--- config.mk ---
export PLATFORM = ihp-sg13g2
export DESIGN_NAME = preset_tick_counter
export DESIGN_NICKNAME = d
export VERILOG_FILES = /design/src/rtl/preset_tick_counter.sv
export SDC_FILE = /design/constraint.sdc
export NUM_CORES = 1
export LEC_CHECK = 0
export ABC_CLOCK_PERIOD_IN_PS = 3000
export BUFFER_PORTS_ARGS = -buffer_cell sg13g2_buf_2
export CORE_AREA = 24 24 87 90
export DETAILED_ROUTE_END_ITERATION = 6
export DIE_AREA = 0 0 111 114
export GPL_TIMING_DRIVEN = 0
export PLACE_DENSITY = 0.52
export SYNTH_ARGS = -nofsm -noshare
export SYNTH_HDL_FRONTEND = slang
export SYNTH_SLANG_ARGS = --single-unit
export TNS_END_PERCENT = 10
--- constraint.sdc ---
create_clock -name clock -period 3 [get_ports clock]
set_input_delay 0.6 -clock clock [delete_from_list [all_inputs] [get_ports clock]]
set_output_delay 0.6 -clock clock [all_outputs]
set_load 0.1 [all_outputs]
--- src/rtl/preset_tick_counter.sv ---
// preset_tick_counter
//   Programmable prescaler that emits a one-cycle clock-enable strobe
//   (tick_o) every div_ratio+1 enabled cycles. Each strobe advances an
//   up/down modulo counter that runs over 0..LIMIT and returns to PRESET
//   after reset or a preset pulse. Everything stays on the single clock.
//
// Ports
//   clock     in   1      sole clock, rising edge
//   reset_n   in   1      asynchronous active-low reset
//   enable    in   1      prescaler runs when 1, holds when 0
//   div_ratio in   DIV_W  tick period minus one
//   down      in   1      counting direction, sampled on tick edges only
//   preset    in   1      count <= PRESET, prescaler <= 0
//   load      in   1      count <= min(load_val, LIMIT)
//   load_val  in   CNT_W  value for load
//   tick_o    out  1      one-cycle strobe per prescaler period
//   count_o   out  CNT_W  counter value
//   wrap_o    out  1      one-cycle strobe when the counter wraps
module preset_tick_counter #(
  parameter int unsigned DIV_W  = 4,
  parameter int unsigned CNT_W  = 5,
  parameter int unsigned LIMIT  = 31,
  parameter int unsigned PRESET = 9
) (
  input  logic             clock,
  input  logic             reset_n,
  input  logic             enable,
  input  logic [DIV_W-1:0] div_ratio,
  input  logic             down,
  input  logic             preset,
  input  logic             load,
  input  logic [CNT_W-1:0] load_val,
  output logic             tick_o,
  output logic [CNT_W-1:0] count_o,
  output logic             wrap_o
);

  localparam logic [CNT_W-1:0] LIMIT_C  = CNT_W'(LIMIT);
  localparam logic [CNT_W-1:0] PRESET_C = CNT_W'(PRESET);
  localparam logic [CNT_W-1:0] ZERO_C   = '0;

  logic [DIV_W-1:0] pcnt_q, pcnt_d;
  logic             tick_q, tick_d;
  logic [CNT_W-1:0] count_q, count_d;
  logic             wrap_q, wrap_d;
  logic [CNT_W-1:0] load_sat_c;

  // Loaded value clamped to the terminal value.
  assign load_sat_c = (load_val > LIMIT_C) ? LIMIT_C : load_val;

  // Prescaler next state. The >= compare lets a lowered div_ratio end the
  // current period on the very next edge instead of running past it.
  always_comb begin
    pcnt_d = pcnt_q;
    tick_d = 1'b0;
    if (preset) begin
      pcnt_d = '0;
    end else if (enable) begin
      if (pcnt_q >= div_ratio) begin
        pcnt_d = '0;
        tick_d = 1'b1;
      end else begin
        pcnt_d = pcnt_q + DIV_W'(1);
      end
    end
  end

  // Counter next state: preset > load > tick. tick_d is the tick event, so
  // count_o moves on the same edge that raises tick_o.
  always_comb begin
    count_d = count_q;
    wrap_d  = 1'b0;
    if (preset) begin
      count_d = PRESET_C;
    end else if (load) begin
      count_d = load_sat_c;
    end else if (tick_d) begin
      if (down) begin
        if (count_q == ZERO_C) begin
          count_d = LIMIT_C;
          wrap_d  = 1'b1;
        end else begin
          count_d = count_q - CNT_W'(1);
        end
      end else begin
        if (count_q == LIMIT_C) begin
          count_d = ZERO_C;
          wrap_d  = 1'b1;
        end else begin
          count_d = count_q + CNT_W'(1);
        end
      end
    end
  end

  // State registers.
  always_ff @(posedge clock or negedge reset_n) begin
    if (!reset_n) begin
      pcnt_q  <= '0;
      tick_q  <= 1'b0;
      count_q <= PRESET_C;
      wrap_q  <= 1'b0;
    end else begin
      pcnt_q  <= pcnt_d;
      tick_q  <= tick_d;
      count_q <= count_d;
      wrap_q  <= wrap_d;
    end
  end

  assign tick_o  = tick_q;
  assign count_o = count_q;
  assign wrap_o  = wrap_q;

endmodule

==> results of run 1 <==
-- routing by layer --
| layer | track usage | share of wire | up-vias |
|---|---|---|---|
| Metal5 | 0 | 0 | - |
| Metal4 | 0 | 0.020 | 0 |
| Metal3 | 0.04888 | 0.45 | 10 |
| Metal2 | 0.07790 | 0.53 | 256 |
| Metal1 | - | - | 318 |
-- area by class of cell --
type                       instances  area share
multi-input combinational         54      0.4015
sequential                        11      0.3822
timing repair buffer              23      0.1454
inverter                          10     0.04118
clock buffer                       3     0.01931
buffer                             1    0.006435
clock inverter                     1    0.003861
-- worst paths after layout --
check | end | slack [ns] | cells past startpoint
hold reg to reg | pcnt_q[3] | 0.31 | 2
min in group asynchronous | count_o[3] | 0.65 | 1
hold / removal | pcnt_q[3] | 0.31 | 2
max in group asynchronous | count_o[2] | 2.05 | 2
setup / recovery | pcnt_q[1] | 1.49 | 7
setup reg to reg | pcnt_q[1] | 1.77 | 6
-- flip-flops by register name, summed over array words and instances, names as in the netlist --
signal   count
count_o      5
pcnt_q       4
tick_o       1
wrap_o       1
-- kinds of logic after synthesis --
kind of cell           synth area share
flip-flops                       0.4598
XOR/XNOR                        0.09907
multiplexers                    0.01548
buffers and inverters           0.05728
AND/OR/NAND/NOR                  0.2090
AO/OA/AOI/OAI                    0.1594
-- power by group --
group	internal, µW	switching (µW)
registers	205	3.79
clock network	21.0	32.2
logic	17.6	36.0
-- metrics by stage --
step	utilization	instance area [µm²]	setup WS (ns)	std cells	hold WS, ns
2_1_floorplan	-	1172	1.512	76	0.2773
3_3_place_gp	0.3583	1363	1.298	97	0.2949
3_5_place_dp	0.3621	1377	1.304	99	0.2960
4_1_cts	0.3707	1410	1.479	103	0.3154
5_1_grt	0.3707	1410	1.337	103	0.3275
6_report	0.3707	1410	1.486	103	0.3144
-- layout by cell type (no fill, tap or decap) --
master / instances
buf_2: 25
dfrbpq_1: 11
inv_1: 9
a21oi_1: 8
o21ai_1: 7
xnor2_1: 7
nor2_1: 6
nor4_1: 3
nor3_1: 3
inv_2: 2
and2_1: 2
nor2b_1: 2
and3_1: 2
a21o_1: 2
or2_1: 2
nand2_1: 2
buf_1: 2
nor2b_2: 1
a22oi_1: 1
a221oi_1: 1
nor3_2: 1
nand2b_1: 1
mux2_1: 1
xor2_1: 1
nand3_1: 1
-- worst reg2reg max path, delay by kind of cell, from the launching register on --
family,cells,stage delay (ns)
AO/OA/AOI/OAI,2,0.46
flip-flops,1,0.23
AND/OR/NAND/NOR,4,0.44
==> out/qor.csv, run 1 <==
metric,value,unit
run status,"finished, final reports clean",
required time of the worst setup path,3.05,ns
RR Startpoint,pcnt_q[0],
Die X,111,µm
clock transition at the registers of the reported paths,0.07,ns
total die area,12650,µm²
number of nets in the layout,119,
post-detailed-route count of antenna-violating nets,0,
Post-synth top cells,"dfrbpq_1 (11), a21oi_1 (8), inv_1 (8)",
critical path startpoint category,primary input,
Buf/Inv on CP,1,
area share of the largest cell type after synthesis,0.4598,
synthesized instance count,76,
share of post-route cells with drive strength above 1,0.2816,
count of final max-slew check failures,0,
Final Cycle Share,0.5046,
data arrival time of the critical path,1.57,ns
Total Negative Setup Slacks,0,ns
CTS HTree Levels,1,
Fmax,660.6,MHz
CP max stage delay,0.39,ns
Via Count,584,
P&R area growth vs syn,20.28,%
final total power,315.3,µW
number of search-and-repair iterations in the first detailed-routing pass,4,
Metal4 wirelength from detailed routing,51,µm
largest net degree at the start of global routing,9,
antenna violations before repair,0,
Leak,0.1524,µW
areal power density over the cells,223.7,nW/µm²
sequential area share after synthesis,0.4598,
maximum number of buffers from clock root to sink,2,
drt drc,0,
global-route total usage across every layer,0.03073,
number of setup buffers added after CTS,0,
Post-Synthesis Mean Instance Area,15.42,µm²
maximum vdd ir drop,850.1,µV
MaxCap Viol Count,0,
placement row count,16,
max-fanout violation count,0,
area occupied by multi-input gates,566.1,µm²
ranking of synthesized cells by area,"dfrbpq_1 (46%), xnor2_1 (8.7%), a21oi_1 (6.2%)",
wl on Metal2,1369,µm
Tmin final,1.514,ns
GRT overflow,0,
worst-path fanout max,6,
hpwl dp,2087,µm
number of distinct standard cells referenced by the synthesized netlist,24,
slowest cell on the critical path,a221oi_1,
worst min-delay path startpoint,pcnt_q[3],
number of buffers added to fix hold violations after cts,0,
number of DRC violations after detailed-routing iteration 0,30,
family with the most delay on the worst path,simple AND/OR/NAND/NOR gates,
tap cell count,0,
clock tree from TritonCTS,built,
synthesized netlist net count,91,
total Metal3 wirelength after detailed routing,1172,µm
count of endpoints failing setup in the final report,0,
Yosys warnings,1,
Critical Path Start,div_ratio[0],
dominant cell by count in the synthesized netlist,dfrbpq_1,
synthesis-stage register bit count,11,
cell-by-cell trace of the critical path,"buf_2, nor2b_2, a22oi_1, a221oi_1, nor3_2, or2_1, nor2_1",
root buffer cell,buf_2,
vias per std cell,5.670,
Diodes inserted,0,
cell area after synthesis,1172,µm²
slew margin rel.,0.8270,
Main synth FF type,dfrbpq_1,
clock network latency to the later pin of the worst-skew pair,0.17,ns
final hold violation count,0,
setup repair after global routing missed its margin,false,
initial core utilization,0.3082,
average detailed-routed wire length per instance,25.17,µm
die span in y,114,µm
number of port buffers,21,
type of the worst min-delay path,reg2reg,
Final Skew,0.001214,ns
endpoint type of the worst setup path,flop,
worst-margin pin slew,0.4339,ns
core region area,3803,µm²
final WL,2593,µm
Critical Setup Path Class,in2reg,
total CTS buffers,3,
number of global-route vias before repair,638,
Yosys top cell by area,dfrbpq_1,
sequential standard cell area,538.9,µm²
number of instances resized during post-cts repair,0,
global-route wire length before repair,4132,µm
total clock sinks,11,
I/O pin total,22,
gp weighted congestion,0.4935,
number of filler cells placed in the layout,264,
Note: power is estimated with default switching activity, not from simulation.
==> inputs of run 2 (changes only) <==
--- a/config.mk
+++ b/config.mk
@@ -5,13 +5,14 @@
 export SDC_FILE = /design/constraint.sdc
 export NUM_CORES = 1
 export LEC_CHECK = 0
-export ABC_CLOCK_PERIOD_IN_PS = 3000
+export ABC_AREA = 1
+export ABC_CLOCK_PERIOD_IN_PS = 1210
 export BUFFER_PORTS_ARGS = -buffer_cell sg13g2_buf_2
 export CORE_AREA = 24 24 87 90
 export DETAILED_ROUTE_END_ITERATION = 6
 export DIE_AREA = 0 0 111 114
 export GPL_TIMING_DRIVEN = 0
-export PLACE_DENSITY = 0.52
+export PLACE_DENSITY = 0.58
 export SYNTH_ARGS = -nofsm -noshare
 export SYNTH_HDL_FRONTEND = slang
 export SYNTH_SLANG_ARGS = --single-unit
==> constraint.sdc (replaced) <==
create_clock -name clock -period 1.21 [get_ports clock]
set_input_delay 0.242 -clock clock [delete_from_list [all_inputs] [get_ports clock]]
set_output_delay 0.242 -clock clock [all_outputs]
set_load 0.1 [all_outputs]
==> run 2 against run 1 <==
  * Clock power increased by 130%
  * Sequential cell count unchanged
  * Largest cell class unchanged
  * Sequential share of layout area decreased by 3.1 points
  * Routed wire length decreased by 1.9%
  * First-iteration DRC count increased to 2.6 times the previous value
  * Sequential power increased to 2.7 times the previous value
  * Combinational power increased to 4.0 times the previous value
  * Clock skew increased by 0.0025 ns
  * Global-route usage decreased by 0.099 points
  * Via count increased by 18%
  * Worst setup slack got worse by 1.2 ns
  * Critical path type is now reg2reg
==> out/qor.csv, run 2 <==
metric,value,unit,change
total CTS buffers,3,,unchanged
area share of the largest cell type after synthesis,0.4131,,-0.04669
slowest cell on the critical path,dfrbpq_1,,
"flip-flop count of the largest register, all copies and words added",5,,unchanged
Final Skew,0.003695,ns,+0.002480 ns
max-fanout violation count,0,,unchanged
number of global-route vias before repair,722,,+13%
clock tree from TritonCTS,built,,
Main synth FF type,dfrbpq_1,,
Yosys top cell by area,dfrbpq_1,,
number of buffers added to fix hold violations after cts,0,,unchanged
Diodes inserted,0,,unchanged
number of DRC violations after detailed-routing iteration 0,77,,+160%
number of nets in the layout,145,,+22%
tap cell count,0,,unchanged
CTS HTree Levels,1,,unchanged
average detailed-routed wire length per instance,19.72,µm,-22%
areal power density over the cells,585.5,nW/µm²,+160%
dominant cell by count in the synthesized netlist,nand2_1,,
maximum number of buffers from clock root to sink,2,,unchanged
count of final max-slew check failures,0,,unchanged
cell-by-cell trace of the critical path,"inv_4, nand2_1, nand2_1, nand2_1, nand2_2, nand2_2, nand2_2, nand2_2, nand3_1, nand2_1",,
endpoint type of the worst setup path,flop,,
total clock sinks,11,,unchanged
Post-Synthesis Mean Instance Area,12.67,µm²,-18%
post-detailed-route count of antenna-violating nets,0,,unchanged
final instance area,1535,µm²,+8.9%
die span in y,114,µm,unchanged
largest net degree at the start of global routing,9,,unchanged
slew margin rel.,0.9107,,+0.08377
number of search-and-repair iterations in the first detailed-routing pass,4,,unchanged
cell area after synthesis,1305,µm²,+11%
Die X,111,µm,unchanged
Via Count,690,,+18%
share of post-route cells with drive strength above 1,0.2481,,-0.03349
placement row count,16,,unchanged
global-route wire length before repair,4161,µm,+0.70%
synthesized instance count,103,,+36%
setup repair after global routing missed its margin,false,,
Critical Setup Path Class,reg2reg,,
most frequent standard cell in the layout excluding fill and tap cells,buf_2,,
final WL,2544,µm,-1.9%
sequential area share after synthesis,0.4131,,-0.04669
synthesis-stage register bit count,11,,unchanged
root buffer cell,buf_2,,
clock network latency to the later pin of the worst-skew pair,0.17,ns,about the same
type of the worst min-delay path,in2async,,
Total Negative Setup Slacks,0,ns,unchanged
"commonest cells after routing, fill and taps aside","buf_2 (24), nand2_1 (22), nor2_1 (15)",,
Leak,0.1444,µW,-5.2%
ranking of synthesized cells by area,"dfrbpq_1 (41%), nand2_1 (12%), nor2_1 (8.3%)",,
Yosys warnings,1,,unchanged
drt drc,0,,unchanged
worst-margin pin slew,0.2238,ns,-0.2101 ns
Post-synth top cells,"nand2_1 (22), nor2_1 (15), inv_1 (12), nand3_1 (12), dfrbpq_1 (11)",,
required time of the worst setup path,1.26,ns,-1.79 ns
final hold violation count,0,,unchanged
clock transition at the registers of the reported paths,0.06,ns,about the same
count of endpoints failing setup in the final report,0,,unchanged
number of distinct standard cells referenced by the synthesized netlist,16,,-33%
CP max stage delay,0.24,ns,-0.15 ns
initial core utilization,0.3430,,+0.03483
cell area after placement,1502,µm²,+9.1%
Fmax,1067,MHz,
worst-path fanout max,7,,+1
MaxCap Viol Count,0,,unchanged
GRT overflow,0,,unchanged
global-route total usage across every layer,0.02975,,-0.0009860
maximum vdd ir drop,2682,µV,+220%
critical path startpoint category,flop,,
number of instances resized during post-cts repair,0,,unchanged
synthesized netlist net count,118,,+30%
Final Cycle Share,0.7746,,
worst reg2reg setup slack,0.27,ns,-1.50 ns
number of port buffers,21,,unchanged
antenna violations before repair,0,,unchanged
run status,"finished, final reports clean",,
P&R area growth vs syn,17.66,%,
number of setup buffers added after CTS,0,,unchanged
data arrival time of the critical path,0.99,ns,-0.58 ns
total die area,12650,µm²,unchanged
core region area,3803,µm²,unchanged
gp weighted congestion,0.4827,,-2.2%
logic depth of the worst register-to-register path,10,,+4
Tmin final,0.9373,ns,
vias per std cell,5.349,,-5.7%
hpwl dp,2121,µm,+1.6%
I/O pin total,22,,unchanged
## run 2: path summary, 6_finish.rpt
kind / start / end
setup / recovery: pcnt_q[0] / count_o[4]
hold / removal: reset_n / tick_o
setup reg to reg: pcnt_q[0] / count_o[4]
hold reg to reg: pcnt_q[1] / pcnt_q[1]
max in group asynchronous: reset_n / count_o[3]
min in group clock: preset / tick_o
## run 2: power by group
group          switching, µW  internal (µW)
clock                   72.7           51.9
combinational            149           67.1
sequential              25.0            533
total                    246            652
## run 2: critical path: cells and delay by family, from the launching register on
kind                   cells  cell delay (ns)
and+or+nand+nor            9             0.54
DFF                        1             0.24
buffers and inverters      1             0.04
## run 2: per-layer routing
| metal | global-route usage | vias to the layer above | wire length [µm] |
|---|---|---|---|
| Metal3 | 0.04831 | 6 | 1224 |
| Metal2 | 0.07405 | 294 | 1292 |
| Metal1 | - | 390 | - |
| Metal4 | 0 | 0 | 27 |
| Metal5 | 0 | - | 0 |
## run 2: logic make-up after synthesis
| kind of cell | after synthesis | share of synthesized area |
|---|---|---|
| xor+xnor | 4 | 0.04451 |
| buf+inv | 14 | 0.06676 |
| compound gates | 14 | 0.09736 |
| flops | 11 | 0.4131 |
| simple gates | 60 | 0.3783 |
## run 2: area by class of cell
class / count / area [µm²]
Clock buffer: 3 / 27.22
Multi-Input combinational cell: 78 / 678.6
Fill cell: 261 / 2268
Inverter: 14 / 87.09
Timing Repair Buffer: 22 / 197.8
Clock inverter: 1 / 5.443
Sequential cell: 11 / 538.9
## run 2: through the flow
step	power (µW)	std cells	util	hold slack, ns	worst slack, ns
after global placement	779.8	124	0.3931	0.3079	0.1898
after detailed placement	784.8	125	0.3950	0.3166	0.1680
after CTS	906.1	129	0.4036	0.2644	0.2475
final	898.8	129	0.4036	0.2633	0.2727
after floorplan	723.2	103	-	0.2907	0.1076
after global routing	943.0	129	0.4036	0.2658	0.1426
==> inputs of run 3 (changes only) <==
--- a/config.mk
+++ b/config.mk
@@ -6,7 +6,7 @@
 export NUM_CORES = 1
 export LEC_CHECK = 0
 export ABC_AREA = 1
-export ABC_CLOCK_PERIOD_IN_PS = 1210
+export ABC_CLOCK_PERIOD_IN_PS = 800
 export BUFFER_PORTS_ARGS = -buffer_cell sg13g2_buf_2
 export CORE_AREA = 24 24 87 90
 export DETAILED_ROUTE_END_ITERATION = 6
==> constraint.sdc (replaced) <==
create_clock -name clock -period 0.8 [get_ports clock]
set_input_delay 0.16 -clock clock [delete_from_list [all_inputs] [get_ports clock]]
set_output_delay 0.16 -clock clock [all_outputs]
set_load 0.1 [all_outputs]
==> run 3 against run 2 <==
  * Cell count grew 6.2%
  * The run now ends with negative setup slack unresolved
  * Routed wire length rose by 9.0%
  * Worst hold slack lost 0.076 ns
  * Die area unchanged
  * Clock-buffer cell count did not move
  * Register-to-register slack got worse by 0.35 ns
  * Largest power group unchanged
  * Largest cell class unchanged
  * Clock skew grew 0.0040 ns
  * Utilization is 5.9 points higher
  * Fmax is 6.7% higher
==> out/qor.csv, run 3 (synthesized netlist as in run 2, its figures left out) <==
metric,value,unit,change
run status,finished with violations,,
violations in the final reports,negative setup slack,,
number of nets in the layout,153,,+5.5%
cell-by-cell trace of the critical path,"buf_1, nand2b_1, nand2_2, nand2_2, nand2_2, nand2_2, nand2_2, nand3_1, nand2_1",,
antenna violations before repair,0,,unchanged
Die X,111,µm,unchanged
Via Count,713,,+3.3%
root buffer cell,buf_2,,
max-fanout violation count,0,,unchanged
number of search-and-repair iterations in the first detailed-routing pass,4,,unchanged
P&R area growth vs syn,34.91,%,
final std cells w/o fill,137,,+6.2%
CP max stage delay,0.20,ns,-0.04 ns
final WL,2772,µm,+9.0%
I/O pin total,22,,unchanged
"commonest cells after routing, fill and taps aside","buf_2 (21), nand2_2 (16), nand3_1 (12)",,
clock transition at the registers of the reported paths,0.07,ns,about the same
share of power burned in the clock network,0.129,,-0.010
worst-path fanout max,7,,unchanged
slowest cell on the critical path,dfrbpq_2,,
Util after Layout,0.4628,,+0.05916
clock tree from TritonCTS,built,,
number of filler cells placed in the layout,244,,-6.5%
GRT overflow,0,,unchanged
global-route total usage across every layer,0.03081,,+0.001068
Tmin final,0.8788,ns,-0.05847 ns
post-detailed-route count of antenna-violating nets,0,,unchanged
Final Cycle Share,1.099,,+0.3239
register share of total power,0.581,,-0.040
part of the power in combinational logic,0.291,,+0.051
Critical Setup Path Class,reg2reg,,
final hold violation count,0,,unchanged
total clock sinks,11,,unchanged
most frequent standard cell in the layout excluding fill and tap cells,buf_2,,
MaxCap Viol Count,0,,unchanged
Leak,0.1363,µW,-5.6%
number of global-route vias before repair,759,,+5.1%
hpwl dp,2109,µm,-0.60%
Final Skew,0.007670,ns,+0.003975 ns
placement row count,16,,unchanged
critical path startpoint category,flop,,
maximum number of buffers from clock root to sink,2,,unchanged
drt drc,0,,unchanged
Diodes inserted,0,,unchanged
required time of the worst setup path,0.85,ns,-0.41 ns
data arrival time of the critical path,0.92,ns,-0.07 ns
logic depth of the worst register-to-register path,9,,-1
gp weighted congestion,0.4839,,+0.25%
Total Negative Setup Slacks,-0.3273,ns,-0.3273 ns
net switching power,407.8,µW,+65%
number of DRC violations after detailed-routing iteration 0,37,,-52%
initial core utilization,0.3430,,unchanged
total CTS buffers,3,,unchanged
slew margin rel.,0.9058,,-0.004891
share of post-route cells with drive strength above 1,0.4745,,+0.2264
Fmax,1138,MHz,+6.7%
vias per std cell,5.204,,-2.7%
worst hold margin,0.1869,ns,-0.07633 ns
total die area,12650,µm²,unchanged
endpoint type of the worst setup path,flop,,
CTS HTree Levels,1,,unchanged
count of final max-slew check failures,0,,unchanged
largest net degree at the start of global routing,9,,unchanged
internal power,1054,µW,+62%
die span in y,114,µm,unchanged
setup slack of the critical path after layout,-0.07884,ns,-0.3515 ns
number of buffers added to fix hold violations after cts,0,,unchanged
average detailed-routed wire length per instance,20.23,µm,+2.6%
tap cell count,0,,unchanged
type of the worst min-delay path,in2async,,
clock network latency to the later pin of the worst-skew pair,0.17,ns,about the same
cell occurring most often along the worst timing path,nand2_2,,
"flip-flop count of the largest register, all copies and words added",5,,unchanged
global-route wire length before repair,4276,µm,+2.8%
switching share of total power,0.2789,,+0.004657
count of endpoints failing setup in the final report,8,,+8
count of placed standard cells including taps,125,,unchanged
areal power density over the cells,830.8,nW/µm²,+42%
number of port buffers,21,,unchanged
setup repair after global routing missed its margin,true,,
worst-margin pin slew,0.2361,ns,+0.01226 ns
maximum vdd ir drop,7436,µV,+180%
core region area,3803,µm²,unchanged
## run 3: changes by cell type in the layout (fill, tap and decap cells not counted), sizes merged
cell,delta
buf,+8
## run 3: power groups by stage
stage	clock network, µW	registers (µW)	logic [µW]
after floorplan	0	921	178
after global placement	0	860	325
final	188	849	425
after CTS	195	854	351
after global routing	213	853	464
after detailed placement	0	862	330
## run 3: repair_timing
item / 4_1_cts / 5_1_grt
pin swaps: 1 / 11
setup buffers: 3 / 5
gates resized for setup: 12 / 25
endpoints found under the setup margin: 13 / 14
## run 3: layout make-up
cell class / instances / area [µm²] / share of cell area
multi-input cells: 78 / 771.1 / 0.4381
flip-flops and latches: 11 / 551.6 / 0.3134
repair buffers: 30 / 313.9 / 0.1784
inverters: 14 / 90.72 / 0.05155
clock buffers: 3 / 27.22 / 0.01546
clock inverters: 1 / 5.443 / 0.003093
## run 3: critical path, delay by kind of cell, from the launching register on
family | cells | cell delay [ns]
and+or+nand+nor | 8 | 0.49
DFF | 1 | 0.20
buffers and inverters | 1 | 0.07
## run 3: final timing paths
check	start	endpoint	slack, ns
max in group asynchronous	reset_n	count_o[3]	0.33
max reg2reg	pcnt_q[1]	count_o[4]	-0.08
max	pcnt_q[1]	count_o[4]	-0.08
min reg2reg	count_o[1]	count_o[1]	0.31
min in group clock	preset	tick_o	0.19
min	reset_n	pcnt_q[3]	0.19
## run 3: per-stage QoR
stage                     power (µW)  area (µm²)  worst slack (ns)
after CTS                       1400        1606          -0.07209
after detailed placement        1192        1510           -0.1497
final                           1462        1760          -0.07884
after global placement          1185        1502           -0.1387
after floorplan                 1098        1312           -0.1287
after global routing            1530        1760           -0.1478
## run 3: metal layers
| layer | global-route usage | wire, µm | vias up |
|---|---|---|---|
| Metal1 | - | - | 404 |
| Metal2 | 0.07405 | 1444 | 293 |
| Metal3 | 0.05200 | 1270 | 16 |
| Metal4 | 0 | 57 | 0 |
| Metal5 | 0 | 0 | - |
